This run uses the ASAP7 PDK with modified .lib files. The gates' delay, capacitance and power values were changed, so the results differ from those of the original ASAP7. The other PDK files (.lef, .gds, wire RC) are unchanged.

$ cat config.mk
export PLATFORM = asap7
export DESIGN_NAME = hazard_ctrl_unit_flat
export DESIGN_NICKNAME = d
export VERILOG_FILES = /design/src/rtl/hazard_ctrl_unit_pkg.sv /design/src/rtl/hazard_ctrl_unit_if.sv /design/src/rtl/hazard_ctrl_unit_raw_detect.sv /design/src/rtl/hazard_ctrl_unit.sv /design/src/flat_wrapper.sv
export SDC_FILE = /design/constraint.sdc
export NUM_CORES = 1
export LEC_CHECK = 0
export BC_NLDM_LIB_FILES = /design/modified/asap7sc7p5t_AO_RVT_FF_nldm_211120.lib /design/modified/asap7sc7p5t_INVBUF_RVT_FF_nldm_220122.lib /design/modified/asap7sc7p5t_OA_RVT_FF_nldm_211120.lib /design/modified/asap7sc7p5t_SIMPLE_RVT_FF_nldm_211120.lib /design/modified/asap7sc7p5t_SEQ_RVT_FF_nldm_220123.lib
export BUFFER_PORTS_ARGS = -buffer_cell BUFx2_ASAP7_75t_R
export CORE_AREA = 0.5 0.5 11 11.2
export CORNER = BC
export DETAILED_ROUTE_END_ITERATION = 16
export DIE_AREA = 0 0 11.5 11.7
export SLEW_MARGIN = 20
export SYNTH_ARGS = -nofsm -noshare
export SYNTH_HDL_FRONTEND = slang
export SYNTH_SLANG_ARGS = --single-unit
export TNS_END_PERCENT = 100
$ cat constraint.sdc
# times in ps, capacitances in fF
create_clock -name clk -period 249 [get_ports clk]
set_input_delay 49.8 -clock clk [delete_from_list [all_inputs] [get_ports clk]]
set_output_delay 49.8 -clock clk [all_outputs]
set_load 5 [all_outputs]
$ cat src/rtl/hazard_ctrl_unit_pkg.sv
// Shared types and constants for the hazard/stall sequencer of the RV32 core.
package hazard_ctrl_unit_pkg;

    // Default register-address width of the RV32 integer register file
    localparam int HZ_REG_AW = 5;

    // Sequencer states: normal flow, multi-cycle data stall, memory wait
    typedef enum logic [1:0] {
        RUN    = 2'd0,
        DSTALL = 2'd1,
        MWAIT  = 2'd2
    } hz_state_t;

    // Number of stall cycles a RAW hazard requires (0, 1 or 2)
    typedef logic [1:0] hz_nstall_t;

endpackage

$ cat src/rtl/hazard_ctrl_unit_if.sv
// Pipeline-info and stall-control bundle between the core and the hazard unit.
interface hazard_ctrl_unit_if
    import hazard_ctrl_unit_pkg::*;
#(
    parameter int REG_AW = HZ_REG_AW,
    parameter int PERF_W = 32
);
    // ID stage consumer
    logic              id_valid;
    logic [REG_AW-1:0] id_rs1;
    logic [REG_AW-1:0] id_rs2;
    logic              id_rs1_used;
    logic              id_rs2_used;
    logic              id_is_branch;
    // EX stage producer
    logic              ex_valid;
    logic              ex_rd_we;
    logic              ex_is_load;
    logic [REG_AW-1:0] ex_rd;
    // MEM stage producer
    logic              mem_valid;
    logic              mem_rd_we;
    logic              mem_is_load;
    logic [REG_AW-1:0] mem_rd;
    logic              mem_access;
    // Control transfer resolution
    logic              mispredict;
    // Pipeline controls
    logic              pc_en;
    logic              fd_en;
    logic              de_en;
    logic              em_en;
    logic              mw_en;
    logic              fd_flush;
    logic              de_bubble;
    logic              mw_bubble;
    logic [PERF_W-1:0] stall_cycles;
    logic [1:0]        state_o;

    // Pipeline side: supplies stage info, consumes the controls
    modport master (
        output id_valid, id_rs1, id_rs2, id_rs1_used, id_rs2_used, id_is_branch,
        output ex_valid, ex_rd_we, ex_is_load, ex_rd,
        output mem_valid, mem_rd_we, mem_is_load, mem_rd, mem_access,
        output mispredict,
        input  pc_en, fd_en, de_en, em_en, mw_en,
        input  fd_flush, de_bubble, mw_bubble, stall_cycles, state_o
    );

    // Hazard unit side
    modport slave (
        input  id_valid, id_rs1, id_rs2, id_rs1_used, id_rs2_used, id_is_branch,
        input  ex_valid, ex_rd_we, ex_is_load, ex_rd,
        input  mem_valid, mem_rd_we, mem_is_load, mem_rd, mem_access,
        input  mispredict,
        output pc_en, fd_en, de_en, em_en, mw_en,
        output fd_flush, de_bubble, mw_bubble, stall_cycles, state_o
    );

endinterface

$ cat src/rtl/hazard_ctrl_unit_raw_detect.sv
// Combinational RAW hazard detection: finds producer/consumer register
// matches and converts them into the number of stall cycles ID must wait.
module hz_raw_detect
    import hazard_ctrl_unit_pkg::*;
#(
    parameter int REG_AW = HZ_REG_AW,
    parameter int FWD_EN = 1
) (
    input  logic              id_valid_i,
    input  logic [REG_AW-1:0] id_rs1_i,
    input  logic [REG_AW-1:0] id_rs2_i,
    input  logic              id_rs1_used_i,
    input  logic              id_rs2_used_i,
    input  logic              id_is_branch_i,
    input  logic              ex_valid_i,
    input  logic              ex_rd_we_i,
    input  logic              ex_is_load_i,
    input  logic [REG_AW-1:0] ex_rd_i,
    input  logic              mem_valid_i,
    input  logic              mem_rd_we_i,
    input  logic              mem_is_load_i,
    input  logic [REG_AW-1:0] mem_rd_i,
    output hz_nstall_t        n_o
);

    // True when a live producer writing rd feeds either used source of ID
    function automatic logic src_match(
        input logic              prod_valid,
        input logic              prod_we,
        input logic [REG_AW-1:0] prod_rd,
        input logic              cons_valid,
        input logic [REG_AW-1:0] rs1,
        input logic              rs1_used,
        input logic [REG_AW-1:0] rs2,
        input logic              rs2_used
    );
        logic hit;
        hit = (rs1_used && (rs1 == prod_rd)) || (rs2_used && (rs2 == prod_rd));
        return prod_valid && prod_we && (prod_rd != '0) && cons_valid && hit;
    endfunction

    logic ex_match;
    logic mem_match;

    // Match each producer stage against the ID sources and derive the stall count
    always_comb begin
        ex_match  = src_match(ex_valid_i, ex_rd_we_i, ex_rd_i, id_valid_i,
                              id_rs1_i, id_rs1_used_i, id_rs2_i, id_rs2_used_i);
        mem_match = src_match(mem_valid_i, mem_rd_we_i, mem_rd_i, id_valid_i,
                              id_rs1_i, id_rs1_used_i, id_rs2_i, id_rs2_used_i);
        n_o = 2'd0;
        if (FWD_EN != 0) begin
            // Forwarding covers ALU results for EX; only loads and ID-side
            // compares still need to wait.
            if (ex_match && ex_is_load_i) begin
                n_o = id_is_branch_i ? 2'd2 : 2'd1;
            end else if (ex_match && id_is_branch_i) begin
                n_o = 2'd1;
            end else if (mem_match && mem_is_load_i && id_is_branch_i) begin
                n_o = 2'd1;
            end
        end else begin
            // Without forwarding the value only appears via the regfile in WB
            if (ex_match) begin
                n_o = 2'd2;
            end else if (mem_match) begin
                n_o = 2'd1;
            end
        end
    end

endmodule

$ cat src/rtl/hazard_ctrl_unit.sv
// Hazard-detection and stall sequencer for the 5-stage RV32 pipeline.
// Drives PC/pipeline-register enables, flush and bubble controls, and keeps
// a saturating count of cycles in which the PC was held.
module hazard_ctrl_unit
    import hazard_ctrl_unit_pkg::*;
#(
    parameter int REG_AW  = HZ_REG_AW,
    parameter int FWD_EN  = 1,
    parameter int MEM_LAT = 2,
    parameter int PERF_W  = 32
) (
    input  logic              clk,
    input  logic              rst,
    hazard_ctrl_unit_if.slave bus
);

    localparam int              MCNT_W    = (MEM_LAT > 1) ? $clog2(MEM_LAT) : 1;
    localparam logic [MCNT_W-1:0] MCNT_INIT = MCNT_W'((MEM_LAT > 0) ? (MEM_LAT - 1) : 0);
    localparam bit              MEM_STALL_EN = (MEM_LAT > 0);
    localparam bit              MEM_MULTI    = (MEM_LAT > 1);

    // Saturating increment for the performance counter
    function automatic logic [PERF_W-1:0] sat_inc(input logic [PERF_W-1:0] v);
        return (&v) ? v : v + PERF_W'(1);
    endfunction

    hz_state_t         state_q, state_d;
    logic [1:0]        dcnt_q, dcnt_d;
    logic [MCNT_W-1:0] mcnt_q, mcnt_d;
    logic              mem_done_q, mem_done_d;
    logic [PERF_W-1:0] perf_q, perf_d;

    hz_nstall_t        n_req;
    logic              mem_req;
    logic [1:0]        dcnt_dec;
    logic [MCNT_W-1:0] mcnt_dec;

    logic pc_en, fd_en, de_en, em_en, mw_en;
    logic fd_flush, de_bubble, mw_bubble;

    hz_raw_detect #(
        .REG_AW (REG_AW),
        .FWD_EN (FWD_EN)
    ) u_raw_detect (
        .id_valid_i     (bus.id_valid),
        .id_rs1_i       (bus.id_rs1),
        .id_rs2_i       (bus.id_rs2),
        .id_rs1_used_i  (bus.id_rs1_used),
        .id_rs2_used_i  (bus.id_rs2_used),
        .id_is_branch_i (bus.id_is_branch),
        .ex_valid_i     (bus.ex_valid),
        .ex_rd_we_i     (bus.ex_rd_we),
        .ex_is_load_i   (bus.ex_is_load),
        .ex_rd_i        (bus.ex_rd),
        .mem_valid_i    (bus.mem_valid),
        .mem_rd_we_i    (bus.mem_rd_we),
        .mem_is_load_i  (bus.mem_is_load),
        .mem_rd_i       (bus.mem_rd),
        .n_o            (n_req)
    );

    // Next-state, counter and output decode; priority is reset, memory
    // stall, mispredict, then data stall.
    always_comb begin
        state_d    = state_q;
        dcnt_d     = dcnt_q;
        mcnt_d     = mcnt_q;
        mem_done_d = 1'b0;
        pc_en      = 1'b1;
        fd_en      = 1'b1;
        de_en      = 1'b1;
        em_en      = 1'b1;
        mw_en      = 1'b1;
        fd_flush   = 1'b0;
        de_bubble  = 1'b0;
        mw_bubble  = 1'b0;
        dcnt_dec   = dcnt_q - 2'd1;
        mcnt_dec   = mcnt_q - MCNT_W'(1);
        // The access that just finished waiting is still in MEM for one
        // more cycle; it must advance rather than restart the wait.
        mem_req    = MEM_STALL_EN && bus.mem_access && !mem_done_q;

        if (rst) begin
            state_d = RUN;
            dcnt_d  = '0;
            mcnt_d  = '0;
        end else if (state_q == MWAIT) begin
            pc_en     = 1'b0;
            fd_en     = 1'b0;
            de_en     = 1'b0;
            em_en     = 1'b0;
            mw_en     = 1'b0;
            mw_bubble = 1'b1;
            mcnt_d    = mcnt_dec;
            if (mcnt_dec == '0) begin
                state_d    = RUN;
                mem_done_d = 1'b1;
            end
        end else if (mem_req) begin
            // Entry cycle of a memory stall counts as the first wait cycle
            pc_en     = 1'b0;
            fd_en     = 1'b0;
            de_en     = 1'b0;
            em_en     = 1'b0;
            mw_en     = 1'b0;
            mw_bubble = 1'b1;
            mcnt_d    = MCNT_INIT;
            if (MEM_MULTI) begin
                state_d = MWAIT;
            end else begin
                state_d    = RUN;
                mem_done_d = 1'b1;
            end
        end else if (bus.mispredict) begin
            // ID holds a wrong-path instruction, so any pending data stall is moot
            fd_flush  = 1'b1;
            de_bubble = 1'b1;
            state_d   = RUN;
            dcnt_d    = '0;
        end else if (state_q == DSTALL) begin
            pc_en     = 1'b0;
            fd_en     = 1'b0;
            de_bubble = 1'b1;
            dcnt_d    = dcnt_dec;
            if (dcnt_dec == 2'd0) begin
                state_d = RUN;
            end
        end else if (n_req != 2'd0) begin
            pc_en     = 1'b0;
            fd_en     = 1'b0;
            de_bubble = 1'b1;
            if (n_req == 2'd2) begin
                state_d = DSTALL;
                dcnt_d  = 2'd1;
            end
        end

        perf_d = pc_en ? perf_q : sat_inc(perf_q);
    end

    // State, counters and performance counter registers
    always_ff @(posedge clk) begin
        if (rst) begin
            state_q    <= RUN;
            dcnt_q     <= '0;
            mcnt_q     <= '0;
            mem_done_q <= 1'b0;
            perf_q     <= '0;
        end else begin
            state_q    <= state_d;
            dcnt_q     <= dcnt_d;
            mcnt_q     <= mcnt_d;
            mem_done_q <= mem_done_d;
            perf_q     <= perf_d;
        end
    end

    assign bus.pc_en        = pc_en;
    assign bus.fd_en        = fd_en;
    assign bus.de_en        = de_en;
    assign bus.em_en        = em_en;
    assign bus.mw_en        = mw_en;
    assign bus.fd_flush     = fd_flush;
    assign bus.de_bubble    = de_bubble;
    assign bus.mw_bubble    = mw_bubble;
    assign bus.stall_cycles = perf_q;
    assign bus.state_o      = state_q;

endmodule

$ cat src/flat_wrapper.sv
// flat-port wrapper written by rule: the top's interface ports become plain ports
module hazard_ctrl_unit_flat import hazard_ctrl_unit_pkg::*;
#(
    parameter int REG_AW  = HZ_REG_AW,
    parameter int FWD_EN  = 1,
    parameter int MEM_LAT = 2,
    parameter int PERF_W  = 32
)
  (clk, rst, bus_id_valid, bus_id_rs1, bus_id_rs2, bus_id_rs1_used, bus_id_rs2_used, bus_id_is_branch, bus_ex_valid, bus_ex_rd_we, bus_ex_is_load, bus_ex_rd, bus_mem_valid, bus_mem_rd_we, bus_mem_is_load, bus_mem_rd, bus_mem_access, bus_mispredict, bus_pc_en, bus_fd_en, bus_de_en, bus_em_en, bus_mw_en, bus_fd_flush, bus_de_bubble, bus_mw_bubble, bus_stall_cycles, bus_state_o);
  hazard_ctrl_unit_if #(.REG_AW(REG_AW), .PERF_W(PERF_W)) bus_i ();
  input  logic clk;
  input  logic rst;
  input wire logic [$bits(bus_i.id_valid)-1:0] bus_id_valid;
  input wire logic [$bits(bus_i.id_rs1)-1:0] bus_id_rs1;
  input wire logic [$bits(bus_i.id_rs2)-1:0] bus_id_rs2;
  input wire logic [$bits(bus_i.id_rs1_used)-1:0] bus_id_rs1_used;
  input wire logic [$bits(bus_i.id_rs2_used)-1:0] bus_id_rs2_used;
  input wire logic [$bits(bus_i.id_is_branch)-1:0] bus_id_is_branch;
  input wire logic [$bits(bus_i.ex_valid)-1:0] bus_ex_valid;
  input wire logic [$bits(bus_i.ex_rd_we)-1:0] bus_ex_rd_we;
  input wire logic [$bits(bus_i.ex_is_load)-1:0] bus_ex_is_load;
  input wire logic [$bits(bus_i.ex_rd)-1:0] bus_ex_rd;
  input wire logic [$bits(bus_i.mem_valid)-1:0] bus_mem_valid;
  input wire logic [$bits(bus_i.mem_rd_we)-1:0] bus_mem_rd_we;
  input wire logic [$bits(bus_i.mem_is_load)-1:0] bus_mem_is_load;
  input wire logic [$bits(bus_i.mem_rd)-1:0] bus_mem_rd;
  input wire logic [$bits(bus_i.mem_access)-1:0] bus_mem_access;
  input wire logic [$bits(bus_i.mispredict)-1:0] bus_mispredict;
  output wire logic [$bits(bus_i.pc_en)-1:0] bus_pc_en;
  output wire logic [$bits(bus_i.fd_en)-1:0] bus_fd_en;
  output wire logic [$bits(bus_i.de_en)-1:0] bus_de_en;
  output wire logic [$bits(bus_i.em_en)-1:0] bus_em_en;
  output wire logic [$bits(bus_i.mw_en)-1:0] bus_mw_en;
  output wire logic [$bits(bus_i.fd_flush)-1:0] bus_fd_flush;
  output wire logic [$bits(bus_i.de_bubble)-1:0] bus_de_bubble;
  output wire logic [$bits(bus_i.mw_bubble)-1:0] bus_mw_bubble;
  output wire logic [$bits(bus_i.stall_cycles)-1:0] bus_stall_cycles;
  output wire logic [$bits(bus_i.state_o)-1:0] bus_state_o;
  assign bus_i.id_valid = bus_id_valid;
  assign bus_i.id_rs1 = bus_id_rs1;
  assign bus_i.id_rs2 = bus_id_rs2;
  assign bus_i.id_rs1_used = bus_id_rs1_used;
  assign bus_i.id_rs2_used = bus_id_rs2_used;
  assign bus_i.id_is_branch = bus_id_is_branch;
  assign bus_i.ex_valid = bus_ex_valid;
  assign bus_i.ex_rd_we = bus_ex_rd_we;
  assign bus_i.ex_is_load = bus_ex_is_load;
  assign bus_i.ex_rd = bus_ex_rd;
  assign bus_i.mem_valid = bus_mem_valid;
  assign bus_i.mem_rd_we = bus_mem_rd_we;
  assign bus_i.mem_is_load = bus_mem_is_load;
  assign bus_i.mem_rd = bus_mem_rd;
  assign bus_i.mem_access = bus_mem_access;
  assign bus_i.mispredict = bus_mispredict;
  assign bus_pc_en = bus_i.pc_en;
  assign bus_fd_en = bus_i.fd_en;
  assign bus_de_en = bus_i.de_en;
  assign bus_em_en = bus_i.em_en;
  assign bus_mw_en = bus_i.mw_en;
  assign bus_fd_flush = bus_i.fd_flush;
  assign bus_de_bubble = bus_i.de_bubble;
  assign bus_mw_bubble = bus_i.mw_bubble;
  assign bus_stall_cycles = bus_i.stall_cycles;
  assign bus_state_o = bus_i.state_o;
  hazard_ctrl_unit #(.REG_AW(REG_AW), .FWD_EN(FWD_EN), .MEM_LAT(MEM_LAT), .PERF_W(PERF_W)) u_core (.clk(clk), .rst(rst), .bus(bus_i));
endmodule
$ cat asap7_excerpts/config.mk
# Some lines of asap7/config.mk
# A value set with ?= is a default, which the design's own settings replace.
export DONT_USE_CELLS          = *x1p*_ASAP7* *xp*_ASAP7*
export DONT_USE_CELLS          += SDF* ICG*
export IO_PLACER_H             ?= M4
export IO_PLACER_V             ?= M5
export MIN_ROUTING_LAYER       ?= M2
export MIN_CLK_ROUTING_LAYER   ?= M4
export MAX_ROUTING_LAYER       ?= M7
$ cat asap7_excerpts/tech.lef
# Some lines of asap7/lef/asap7_tech_1x_201209.lef
LAYER M2
  TYPE ROUTING ;
  DIRECTION HORIZONTAL ;
  WIDTH 0.018 ;
  PITCH 0.045 0.036 ;
END M2
LAYER M3
  TYPE ROUTING ;
  DIRECTION VERTICAL ;
  PITCH 0.036 ;
  WIDTH 0.018 ;
END M3
LAYER M4
  TYPE ROUTING ;
  DIRECTION HORIZONTAL ;
  PITCH 0.048 ;
  WIDTH 0.024 ;
END M4
LAYER M5
  TYPE ROUTING ;
  DIRECTION VERTICAL ;
  PITCH 0.048 ;
  WIDTH 0.024 ;
END M5
LAYER M6
  TYPE ROUTING ;
  DIRECTION HORIZONTAL ;
  PITCH 0.064 ;
  WIDTH 0.032 ;
END M6
LAYER M7
  TYPE ROUTING ;
  DIRECTION VERTICAL ;
  PITCH 0.064 ;
  WIDTH 0.032 ;
  TYPE ROUTING ;
  DIRECTION VERTICAL ;
END M7
# Some lines of asap7/lef/asap7sc7p5t_28_R_1x_220121a.lef
SITE asap7sc7p5t
  CLASS CORE ;
  SIZE 0.054 BY 0.270 ;
END asap7sc7p5t
$ cat asap7_excerpts/setRC.tcl
# Some lines of asap7/setRC.tcl
# Resistance in kohm and capacitance in fF, per um of wire. Final timing uses extracted values instead.
set_layer_rc -layer M2 -resistance 4.62311E-02 -capacitance 1.84542E-01
set_layer_rc -layer M3 -resistance 3.63251E-02 -capacitance 1.53955E-01
set_layer_rc -layer M4 -resistance 2.03083E-02 -capacitance 1.89434E-01
set_layer_rc -layer M5 -resistance 1.93005E-02 -capacitance 1.71593E-01
set_layer_rc -layer M6 -resistance 1.18619E-02 -capacitance 1.76146E-01
set_layer_rc -layer M7 -resistance 1.25311E-02 -capacitance 1.47030E-01
set_wire_rc -signal -resistance 3.23151E-02 -capacitance 1.73323E-01
set_wire_rc -clock -resistance 5.13971E-02 -capacitance 1.44549E-01
$ cat asap7_excerpts/modified/cells.lib
/* Modified .lib (not the original ASAP7 values) */
/* Excerpt of the modified library that the flow read. Cells: for some kinds of gate, the type with
   the most instances after synthesis. It also covers part of the worst setup path after synthesis.
   Some of that path's arcs have their delay table, with only the index points near the path's slews
   and loads. Of an arc's conditions, only those that set its delay on the path are kept. Further
   tables are examples, with their first few index points only. All files have the units and
   conditions of the first. Other cells, attributes and tables are omitted. */
/* /design/modified/asap7sc7p5t_AO_RVT_FF_nldm_211120.lib (modified) */
library (asap7sc7p5t_AO_RVT_FF_nldm_211120) {
  delay_model : table_lookup;
  capacitive_load_unit (1,ff);
  leakage_power_unit : "1pW";
  time_unit : "1ps";
  voltage_unit : "1V";
  nom_voltage : 0.77;
  lu_table_template (delay_template_7x7_x1) {
    variable_1 : input_net_transition;
    variable_2 : total_output_net_capacitance;
  }
  cell (AO21x1_ASAP7_75t_R) {
    area : 0.08748;
    leakage_power () {
      value : 123.843;
    }
    pin (Y) {
      direction : output;
      function : "(A1 * A2) + (B)";
    }
    pin (A1) {
      direction : input;
      capacitance : 0.589008;
    }
    pin (A2) {
      direction : input;
      capacitance : 0.602464;
    }
    pin (B) {
      direction : input;
      capacitance : 0.60274;
    }
  }
  cell (AO32x1_ASAP7_75t_R) {
    area : 0.11664;
    pin (Y) {
      direction : output;
      function : "(A1 * A2 * A3) + (B1 * B2)";
      timing () {
        related_pin : "B2";
        timing_sense : positive_unate;
        timing_type : combinational;
        when : "(A1 * A2 * !A3 * B1)";
        cell_fall (delay_template_7x7_x1) {
          index_1 ("5, 10");
          index_2 ("0.72, 1.44, 2.88");
          values ( \
            "14.6644, 16.3983, 19.2821", \
            "15.6551, 17.3958, 20.2726" \
          );
        }
      }
    }
    pin (A1) {
      direction : input;
      capacitance : 0.528136;
    }
    pin (A2) {
      direction : input;
      capacitance : 0.44625;
    }
    pin (A3) {
      direction : input;
      capacitance : 0.491576;
    }
    pin (B1) {
      direction : input;
      capacitance : 0.461614;
    }
    pin (B2) {
      direction : input;
      capacitance : 0.420935;
    }
  }
}
/* /design/modified/asap7sc7p5t_INVBUF_RVT_FF_nldm_220122.lib (modified) */
library (asap7sc7p5t_INVBUF_RVT_FF_nldm_211120) {
  lu_table_template (delay_template_7x7_x1) {
    variable_1 : input_net_transition;
    variable_2 : total_output_net_capacitance;
  }
  cell (BUFx2_ASAP7_75t_R) {
    area : 0.0729;
    leakage_power () {
      value : 129.598;
    }
    pin (Y) {
      direction : output;
      function : "A";
    }
    pin (A) {
      direction : input;
      capacitance : 0.617435;
    }
  }
  cell (BUFx3_ASAP7_75t_R) {
    area : 0.08748;
    pin (Y) {
      direction : output;
      function : "A";
      timing () {
        related_pin : "A";
        timing_sense : positive_unate;
        timing_type : combinational;
        cell_fall (delay_template_7x7_x1) {
          index_1 ("5, 10");
          index_2 ("2.88, 5.76, 11.52");
          values ( \
            "10.615, 12.7066, 16.4008", \
            "11.8586, 13.945, 17.6407" \
          );
        }
      }
    }
    pin (A) {
      direction : input;
      capacitance : 0.742059;
    }
  }
  cell (INVx1_ASAP7_75t_R) {
    area : 0.04374;
    leakage_power () {
      value : 36.5301;
    }
    pin (Y) {
      direction : output;
      function : "!A";
      timing () {
        related_pin : "A";
        timing_sense : negative_unate;
        timing_type : combinational;
        cell_rise (delay_template_7x7_x1) {
          index_1 ("5, 10, 20");
          index_2 ("0.72, 1.44");
          values ( \
            "3.50068, 4.83177", \
            "4.49689, 5.96524", \
            "5.90671, 7.85713" \
          );
        }
      }
    }
    pin (A) {
      direction : input;
      capacitance : 0.622182;
    }
  }
}
/* /design/modified/asap7sc7p5t_OA_RVT_FF_nldm_211120.lib (modified) */
library (asap7sc7p5t_OA_RVT_FF_nldm_211120) {
  lu_table_template (delay_template_7x7_x1) {
    variable_1 : input_net_transition;
    variable_2 : total_output_net_capacitance;
  }
  power_lut_template (power_template_7x7_x1) {
    variable_1 : input_transition_time;
    variable_2 : total_output_net_capacitance;
  }
  cell (OA211x2_ASAP7_75t_R) {
    area : 0.11664;
    leakage_power () {
      value : 153.818;
    }
    pin (Y) {
      direction : output;
      function : "(A1 * B * C) + (A2 * B * C)";
      timing () {
        related_pin : "B";
        timing_sense : positive_unate;
        timing_type : combinational;
        when : "(A1 * A2 * C)";
        cell_fall (delay_template_7x7_x1) {
          index_1 ("10, 20");
          index_2 ("2.88, 5.76, 11.52");
          values ( \
            "17.4175, 20.0759, 24.522", \
            "19.2339, 21.8934, 26.3705" \
          );
        }
      }
      internal_power () {
        related_pin : "C";
        when : "(!A1 * A2 * B)";
        rise_power (power_template_7x7_x1) {
          index_1 ("5, 10, 20");
          index_2 ("1.44, 2.88");
          values ( \
            "0.208009, 0.213447", \
            "0.20608, 0.211334", \
            "0.203686, 0.208124" \
          );
        }
      }
    }
    pin (A1) {
      direction : input;
      capacitance : 0.530343;
    }
    pin (A2) {
      direction : input;
      capacitance : 0.559011;
    }
    pin (B) {
      direction : input;
      capacitance : 0.428277;
    }
    pin (C) {
      direction : input;
      capacitance : 0.438316;
    }
  }
}
/* /design/modified/asap7sc7p5t_SIMPLE_RVT_FF_nldm_211120.lib (modified) */
library (asap7sc7p5t_SIMPLE_RVT_FF_nldm_250407) {
  lu_table_template (delay_template_7x7) {
    variable_1 : input_net_transition;
    variable_2 : total_output_net_capacitance;
  }
  power_lut_template (power_template_7x7) {
    variable_1 : input_transition_time;
    variable_2 : total_output_net_capacitance;
  }
  cell (AND2x2_ASAP7_75t_R) {
    area : 0.08748;
    pin (Y) {
      direction : output;
      function : "(A * B)";
      timing () {
        related_pin : "B";
        timing_sense : positive_unate;
        timing_type : combinational;
        cell_fall (delay_template_7x7) {
          index_1 ("5, 10");
          index_2 ("1.44, 2.88");
          values ( \
            "12.3972, 14.3936", \
            "13.8586, 15.8553" \
          );
        }
      }
    }
    pin (A) {
      direction : input;
      capacitance : 0.537251;
    }
    pin (B) {
      direction : input;
      capacitance : 0.54816;
    }
  }
  cell (AND4x1_ASAP7_75t_R) {
    area : 0.10206;
    cell_leakage_power : 87.0141;
    leakage_power () {
      value : 87.0141;
    }
    pin (Y) {
      direction : output;
      function : "(A * B * C * D)";
    }
    pin (A) {
      direction : input;
      capacitance : 0.62471;
    }
    pin (B) {
      direction : input;
      capacitance : 0.583166;
    }
    pin (C) {
      direction : input;
      capacitance : 0.581505;
    }
    pin (D) {
      direction : input;
      capacitance : 0.598553;
    }
  }
  cell (NAND2x1_ASAP7_75t_R) {
    area : 0.08748;
    cell_leakage_power : 124.869;
    leakage_power () {
      value : 124.869;
    }
    pin (Y) {
      direction : output;
      function : "(!A) + (!B)";
      timing () {
        related_pin : "B";
        timing_sense : negative_unate;
        timing_type : combinational;
        cell_rise (delay_template_7x7) {
          index_1 ("5, 10, 20");
          index_2 ("1.44, 2.88, 5.76, 11.52");
          values ( \
            "5.65222, 8.3485, 13.5746, 23.8952", \
            "6.74315, 9.44534, 14.7081, 25.0617", \
            "8.7312, 11.7401, 17.0125, 27.4037" \
          );
        }
      }
    }
    pin (A) {
      direction : input;
      capacitance : 1.3703;
    }
    pin (B) {
      direction : input;
      capacitance : 1.3723;
    }
  }
  cell (NOR2x1_ASAP7_75t_R) {
    area : 0.08748;
    cell_leakage_power : 60.0935;
    leakage_power () {
      value : 60.0935;
    }
    pin (Y) {
      direction : output;
      function : "(!A * !B)";
      timing () {
        related_pin : "A";
        timing_sense : negative_unate;
        timing_type : combinational;
        cell_rise (delay_template_7x7) {
          index_1 ("5, 10, 20");
          index_2 ("0.72, 1.44, 2.88");
          values ( \
            "6.17799, 7.89804, 11.2622", \
            "7.28769, 9.06264, 12.4437", \
            "8.71734, 10.8336, 14.5904" \
          );
        }
      }
    }
    pin (A) {
      direction : input;
      capacitance : 1.05676;
    }
    pin (B) {
      direction : input;
      capacitance : 1.07106;
    }
  }
  cell (OR3x1_ASAP7_75t_R) {
    area : 0.08748;
    pin (Y) {
      direction : output;
      function : "(A) + (B) + (C)";
      timing () {
        related_pin : "C";
        timing_sense : positive_unate;
        timing_type : combinational;
        cell_fall (delay_template_7x7) {
          index_1 ("5, 10");
          index_2 ("0.72, 1.44, 2.88, 5.76");
          values ( \
            "13.4287, 15.1743, 18.0707, 23.0898", \
            "14.0301, 15.775, 18.6706, 23.6934" \
          );
        }
      }
    }
    pin (A) {
      direction : input;
      capacitance : 0.627547;
    }
    pin (B) {
      direction : input;
      capacitance : 0.58866;
    }
    pin (C) {
      direction : input;
      capacitance : 0.620417;
    }
  }
  cell (OR4x1_ASAP7_75t_R) {
    area : 0.10206;
    cell_leakage_power : 120.873;
    leakage_power () {
      value : 120.873;
    }
    pin (Y) {
      direction : output;
      function : "(A) + (B) + (C) + (D)";
    }
    pin (A) {
      direction : input;
      capacitance : 0.630653;
    }
    pin (B) {
      direction : input;
      capacitance : 0.589099;
    }
    pin (C) {
      direction : input;
      capacitance : 0.587841;
    }
    pin (D) {
      direction : input;
      capacitance : 0.605225;
    }
  }
  cell (XNOR2x2_ASAP7_75t_R) {
    area : 0.16038;
    cell_leakage_power : 209.936;
    leakage_power () {
      value : 209.936;
    }
    pin (Y) {
      direction : output;
      function : "(A * B) + (!A * !B)";
      timing () {
        related_pin : "B";
        timing_sense : negative_unate;
        timing_type : combinational;
        when : "!A";
        cell_fall (delay_template_7x7) {
          index_1 ("5, 10, 20");
          index_2 ("1.44, 2.88");
          values ( \
            "18.1744, 20.0945", \
            "19.0625, 20.9788", \
            "20.4761, 22.3934" \
          );
        }
      }
      internal_power () {
        related_pin : "B";
        rise_power (power_template_7x7) {
          index_1 ("5, 10, 20");
          index_2 ("1.44, 2.88, 5.76");
          values ( \
            "0.858444, 0.871992, 0.883489", \
            "0.850243, 0.86298, 0.875181", \
            "0.845272, 0.858263, 0.870578" \
          );
        }
      }
    }
    pin (A) {
      direction : input;
      capacitance : 1.13635;
    }
    pin (B) {
      direction : input;
      capacitance : 1.06506;
    }
  }
}
/* /design/modified/asap7sc7p5t_SEQ_RVT_FF_nldm_220123.lib (modified) */
library (asap7sc7p5t_SEQ_RVT_FF_nldm_220123) {
  lu_table_template (delay_template_7x7) {
    variable_1 : input_net_transition;
    variable_2 : total_output_net_capacitance;
  }
  power_lut_template (passive_power_template_7x1) {
    variable_1 : input_transition_time;
  }
  cell (DFFHQNx1_ASAP7_75t_R) {
    area : 0.2916;
    leakage_power () {
      value : 253.173;
    }
    pin (QN) {
      direction : output;
      function : "IQN";
      timing () {
        related_pin : "CLK";
        timing_sense : non_unate;
        timing_type : rising_edge;
        cell_rise (delay_template_7x7) {
          index_1 ("5, 10");
          index_2 ("0.72, 1.44");
          values ( \
            "20.928, 22.9934", \
            "21.9032, 23.944" \
          );
        }
      }
    }
    pin (CLK) {
      direction : input;
      capacitance : 0.595091;
      internal_power () {
        when : "(!D * !QN)";
        fall_power (passive_power_template_7x1) {
          index_1 ("5, 10");
          values ( \
            "0.671543, 0.666122" \
          );
        }
      }
    }
    pin (D) {
      direction : input;
      capacitance : 0.708339;
    }
    ff (IQN,IQNN) {
      clocked_on : "CLK";
      next_state : "!D";
    }
  }
}
Results with the modified .lib:
# --- After elaboration in Yosys (flattened, before gate mapping) ---
# Cells that the tools add are included.
# Widths: inputs -> output; s select.
totals:
  latch_bits: 0
  elab_cells: 94
  mem_bits_ro: 0
  ff_bits: 38
  ram_bits: 0
  memories: 0
op_classes:
  reduce_logical: 34
  n_mux: 39
  div: 0
  n_eq_ne: 9
  order_cmp: 0
  bitwise: 4
  add_sub_neg: 3
  n_shift: 0
  mul: 0
op_table:
  columns: ["cell", "count"]
  rows:
  - ["$add 32x1->32 const B", 1]
  - ["$reduce_and 32->1", 1]
  - ["$mux 1", 27]
  - ["$mux 2", 12]
  - ["$eq 5x5->1", 4]
  - ["$reduce_bool 5->1", 4]
  - ["$logic_and 1x1->1", 17]
  - ["$reduce_and 4->1", 2]
  - ["$reduce_bool 3->1", 2]
  - ["$ne 5x3->1 const B", 1]
  - ["$eq 2x2->1 const B", 2]
  - ["$not 1->1", 4]
  - ["$reduce_bool 2->1", 2]
  - ["$eq 2x1->1 const B", 1]
  - ["$logic_not 2->1", 1]
  - ["$logic_or 1x1->1", 2]
  - ["$ne 2x2->1 const B", 1]
  - ["$reduce_and 2->1", 1]
  - ["$reduce_or 2->1", 1]
  - ["$sub 2x1->2 const B", 1]
  - ["$logic_not 1->1", 1]
  - ["$sub 1x1->1 const B", 1]

# --- Longest topological paths before layout ---
logic_depth:
  depth_word: 18
  mapped_depth: 10
  depth_no_buf: 8

# --- Modules after synthesis ---
# A second synthesis with hierarchy kept.
unflattened:
  cells_unflattened: 277
  area_unflattened_um2: 34.832
modules_own_cells:
  columns: ["module", "area_each_um2", "seq_area_each_um2", "cells_each", "instances"]
  rows:
  - ["hazard_ctrl_unit", 29.685, 11.081, 239, 1]
  - ["hz_raw_detect", 5.147, 0.000, 38, 1]

# --- Worst setup path before layout ---
# No wires, ideal clock.
synth_path:
  path_type: "in2out"
  start: "input bus_id_rs2[1]"
  end: "output bus_pc_en"
  path_slack_ps: 21.5
  cell_stages: 8
  arrival_ps: 177.7
  cell_sequence: "XNOR2x2 -> AND2x2 -> AO32x1 -> OA211x2 -> OR3x1 -> BUFx3 -> NAND2x1 -> BUFx2"
synth_between:
  elab_chain_cells: 16
synth_lines:
  columns: ["item", "line_no", "source"]
  rows:
  - ["start, declared", "flat_wrapper.sv:15", "input wire logic [$bits(bus_i.id_rs2)-1:0] bus_id_rs2;"]
  - ["$eq 5x5->1", "hazard_ctrl_unit_raw_detect.sv:38", "hit = (rs1_used && (rs1 == prod_rd)) || (rs2_used && (rs2 == prod_rd));"]
  - ["$logic_and 1x1->1", "hazard_ctrl_unit_raw_detect.sv:38", null]
  - ["$logic_or 1x1->1", "hazard_ctrl_unit_raw_detect.sv:38", null]
  - ["$logic_and 1x1->1", "hazard_ctrl_unit_raw_detect.sv:39", "return prod_valid && prod_we && (prod_rd != '0) && cons_valid && hit;"]
  - ["$logic_and 1x1->1 (2 in series)", "hazard_ctrl_unit_raw_detect.sv:59", "end else if (mem_match && mem_is_load_i && id_is_branch_i) begin"]
  - ["$mux 1", "hazard_ctrl_unit_raw_detect.sv:59", null]
  - ["$mux 1", "hazard_ctrl_unit_raw_detect.sv:57", "end else if (ex_match && id_is_branch_i) begin"]
  - ["$mux 2 *", "hazard_ctrl_unit_raw_detect.sv:55", "if (ex_match && ex_is_load_i) begin"]
  - ["$reduce_bool 2->1 *", "hazard_ctrl_unit.sv:128", "end else if (n_req != 2'd0) begin"]
  - ["$mux 1 * (6 in series)", null, null]
  - ["end, declared", "flat_wrapper.sv:29", "output wire logic [$bits(bus_i.pc_en)-1:0] bus_pc_en;"]
# Mark *: on every way between the ends. The rest lies on a longest branch, timed or not.

# --- Final worst setup path ---
layout_path:
  start: "input bus_ex_rd[1]"
  end: "output bus_fd_en"
layout_between:
  elab_chain_cells: 14
layout_lines:
  columns: ["item", "line_no", "source"]
  rows:
  - ["start, declared", "flat_wrapper.sv:22", "input wire logic [$bits(bus_i.ex_rd)-1:0] bus_ex_rd;"]
  - ["$eq 5x5->1 / $reduce_bool 5->1 (equally long branches)", "hazard_ctrl_unit_raw_detect.sv:38, hazard_ctrl_unit_raw_detect.sv:39", null]
  - ["$logic_and 1x1->1 (on tied branches)", "hazard_ctrl_unit_raw_detect.sv:38, hazard_ctrl_unit_raw_detect.sv:39", null]
  - ["$logic_or 1x1->1 / $logic_and 1x1->1 (equally long branches)", "hazard_ctrl_unit_raw_detect.sv:38, hazard_ctrl_unit_raw_detect.sv:39", null]
  - ["$logic_and 1x1->1 *", "hazard_ctrl_unit_raw_detect.sv:39", null]
  - ["$logic_and 1x1->1", "hazard_ctrl_unit_raw_detect.sv:57", null]
  - ["$mux 1", "hazard_ctrl_unit_raw_detect.sv:57", null]
  - ["$mux 2 *", "hazard_ctrl_unit_raw_detect.sv:55", null]
  - ["$reduce_bool 2->1 *", "hazard_ctrl_unit.sv:128", null]
  - ["$mux 1 *", "hazard_ctrl_unit.sv:128", null]
  - ["$mux 1 *", "hazard_ctrl_unit.sv:120", "end else if (state_q == DSTALL) begin"]
  - ["$mux 1 *", "hazard_ctrl_unit.sv:114", "end else if (bus.mispredict) begin"]
  - ["$mux 1 *", "hazard_ctrl_unit.sv:99", "end else if (mem_req) begin"]
  - ["$mux 1 *", "hazard_ctrl_unit.sv:87", "end else if (state_q == MWAIT) begin"]
  - ["$mux 1 *", "hazard_ctrl_unit.sv:83", "if (rst) begin"]
  - ["end, declared", "flat_wrapper.sv:30", "output wire logic [$bits(bus_i.fd_en)-1:0] bus_fd_en;"]
# Marks and branches as above.

# --- Use of the excerpt's cells after synthesis ---
synth_cells_by_type:
  columns: ["cell_type", "count", "total_area_um2"]
  rows:
  - ["INVx1", 49, 2.143]
  - ["DFFHQNx1", 38, 11.081]
  - ["OA211x2", 21, 2.449]
  - ["XNOR2x2", 18, 2.887]
  - ["OR4x1", 18, 1.837]
  - ["OR3x1", 18, 1.575]
  - ["BUFx2", 13, 0.948]
  - ["NAND2x1", 12, 1.050]
  - ["AND4x1", 11, 1.123]
  - ["AO21x1", 11, 0.962]
  - ["AND2x2", 8, 0.700]
  - ["NOR2x1", 6, 0.525]
  - ["BUFx3", 3, 0.262]
  - ["AO32x1", 2, 0.233]
  - ["types not in the excerpt (19)", 75, 9.973]
  - ["all cells", 303, 37.748]

# --- Cell delays on the worst setup path before layout ---
# No wires, ideal clock.
synth_launch:
  path_type: "in2out"
  input_arrival_ps: 49.8
synth_path_arcs:
  columns: ["cell_type", "arc", "edges", "in_slew_ps", "fanout", "output_load_fF", "cell_delay_ps"]
  rows:
  - ["XNOR2x2", "B->Y", "rise->fall", 0.0, 1, 0.55, 16.1]
  - ["AND2x2", "B->Y", "fall->fall", 4.7, 1, 0.42, 10.9]
  - ["AO32x1", "B2->Y", "fall->fall", 4.3, 3, 2.32, 18.0]
  - ["OA211x2", "B->Y", "fall->fall", 11.4, 3, 3.76, 18.5]
  - ["OR3x1", "C->Y", "fall->fall", 9.9, 2, 1.48, 15.8]
  - ["BUFx3", "A->Y", "fall->fall", 8.4, 10, 8.38, 15.2]
  - ["NAND2x1", "B->Y", "fall->rise", 13.0, 2, 5.62, 15.2]
  - ["BUFx2", "A->Y", "rise->rise", 26.6, 1, 5.00, 18.2]
synth_path_end:
  arrival_ps: 177.7
  t_required_ps: 199.2
  path_slack_ps: 21.5

Results with the modified .lib:
==> run_results.csv <==
group,metric,value,unit
outcome,outcome,"complete, no violations",
setup_path,critPathKind,"in -> out",
pwr,peakVddDrop,2.97,mV
global_routing,grt_pass1_vias,2891,
synth,ys_ff_latch,38,
sta,layout_min_cycle_time,220,ps
placement,hpwlAfterDp,612,µm
sta,setup_violations,0,
synth,syn_avg_cell_area,0.125,µm²
die,die_w,11.5,µm
worst_hold_path,hp-class,"reg -> reg",
detailed_routing,drt-vias-per-instance,6.78,
setup_path,required,199,ps
synth,syn_nets,337,
sta,fin_crit_sh,88.4,%
sta,fmax,4.54,GHz
die,core_area,110,µm²
synth,syn-instance-count,303,
global_routing,top_usage_layer,"M2",
sta,worst_pin_slew,70.4,ps
sta,hold_viol_final,0,
placement,place.gp.congestion,0.546,
cts,hold_buffers,0,
cts,cts_resized,0,
sta,finalClockSkew,4.12,ps
sta,drv_slew,0,
cts,cts_tree,"done",
detailed_routing,finalWirelength,809,µm
final_layout,finalNetCount,404,
synth,synth_warnings,1,
detailed_routing,dr.pass1.iters,4,
synth,synth_area_leaders,"DFFHQNx1 (29%), XNOR2x2 (7.6%), OA211x2 (6.5%)",
global_routing,use_m2,16.0,%
sta,rsz0062_at_grt,"false",
synth,syn_area,37.7,µm²
setup_path,startpoint_type,"input port",
die,ios,76,
final_layout,n_antenna_cell,0,
setup_path,worst_setup_path_end_kind,"primary output",
setup_path,cp_max_fo,3,
final_layout,drive_gt1_share,42.0,%
synth,yosysMostFrequentCell,"INVx1",
cts,clock_latency,33,ps
placement,placed_area,44.2,µm²
detailed_routing,ant_nets,0,
cts,numClockSinks,38,
global_routing,grt_max_degree,23,
die,num_rows,39,
synth,synth_top_area_share,29.4,%
global_routing,gr-total-overflow,0,
detailed_routing,vias,3044,
global_routing,grt_pass1_wl,1.30,mm
final_layout,design_area,44.8,µm²
synth,synthArstFlopShare,0,%
cts,cts_root_buffer,"BUFx2",
synth,synth_cell_types,33,
placement,io_buffers,75,
global_routing,use_m4,3.03,%
synth,ys_seq_area_share,29.4,%
final_layout,area_growth,18.7,%
setup_path,critPathArrivalTime,170,ps
cts,clk_pin_slew,24,ps
detailed_routing,drtIter0Drc,108,
synth,synth_area_leader_cell,"DFFHQNx1",
die,die_area,135,µm²
run,cap_viol_max_count,0,
pwr,p_per_area,10100,mW/mm²
synth,synth_common_cells,"INVx1 (49), DFFHQNx1 (38), OA211x2 (21)",
sta,relSlewSlack,78.0,%
sta,finalSetupTns,0,ps
detailed_routing,wire_per_inst,1.80,µm
global_routing,track_usage,7.36,%
pwr,leakage,0.0414,µW
pwr,power,450,µW
global_routing,grtUsagem3,15.1,%
cts,post-cts-setup-buffers,0,
die,die_h,11.7,µm
cts,cts_buffers,5,
die,start_util,34.4,%
synth,synth_ff_type,"DFFHQNx1",
cts,clock_path_buffers,2,
cts,h-tree-depth,2,
detailed_routing,drc,0,
[registers in the layout, indices dropped and copies added, names as in the netlist]
name / count
u_core.bus.stall_cycles: 32
u_core.bus.state_o: 2
u_core.dcnt_q: 2
u_core.mcnt_q: 1
u_core.mem_done_q: 1
[per-stage QoR]
stage | hold slack [ps] | util, % | worst slack [ps] | std cells
finish | 23.4 | 40.8 | 28.8 | 449
global route | 24.7 | 40.8 | 25.9 | 449
CTS | 23.6 | 40.8 | 28.9 | 449
detailed placement | 23.3 | 40.3 | 29.0 | 441
global placement | 23.0 | 40.3 | 30.0 | 441
floorplan | 22.4 | - | 21.5 | 303
[logic make-up after synthesis]
logic type                share of synthesized area [%]
AOI/OAI and AO/OA                                  24.6
xor gates and xnor gates                           7.65
buffers and inverters                              10.2
DFF                                                29.4
and+or+nand+nor                                    28.2
[power breakdown]
part	internal [µW]	total (µW)	switching (µW)
sequential	215	220	5.14
clock	22.5	115	92.8
combinational	39.6	115	75.2
[cells in the final DEF, fill, tap and decap left out, drive strengths merged, types with 6 or more instances in the layout]
cell type	synthesis	final
AND2	9	9
AND3	12	12
AND4	11	11
AO21	11	11
AO31	6	6
AOI21	9	9
BUF	19	84
DFFHQN	38	38
INV	50	53
NAND2	12	12
NOR2	7	7
OA21	6	6
OA211	21	21
OAI21	6	6
OR3	18	18
OR4	18	18
OR5	12	12
XNOR2	18	18
[metal layers]
layer  share of wire, %  vias up  wire (µm)
M6                    0        0          0
M1                    -     1218          -
M4                   10       30         83
M3                   49      174        397
M2                   38     1622        308
M5                  2.5        0         20
M7                    0        -          0
[final cells by class]
cell class,count,area (µm²)
timing repair buffer,79,5.82
tap,78,2.27
clock buffer,5,0.365
multi-input combinational,196,22.8
clock inverter,3,0.233
fill,570,65.0
inverter,50,2.20
sequential,38,11.1
[final timing paths]
path                                                          startpoint                                       end  slack, ps  cells past startpoint
worst min register to register  u_core.bus.stall_cycles[31]$_SDFFE_PP0P_  u_core.bus.stall_cycles[31]$_SDFFE_PP0P_         23                      1
worst max register to register  u_core.bus.stall_cycles[23]$_SDFFE_PP0P_   u_core.bus.stall_cycles[7]$_SDFFE_PP0P_         65                      7
worst max-delay path                                        bus_ex_rd[1]                                 bus_fd_en         29                      8
worst min-delay path            u_core.bus.stall_cycles[31]$_SDFFE_PP0P_  u_core.bus.stall_cycles[31]$_SDFFE_PP0P_         23                      1
[critical path, stage by stage]
cell and delay (ps):
BUFx2 11, XNOR2x2 18, AND2x2 11, AO32x1 19
OA211x2 19, OR3x1 18, NAND2x1 8, BUFx2 16
Power figures use the tool's default switching activity.
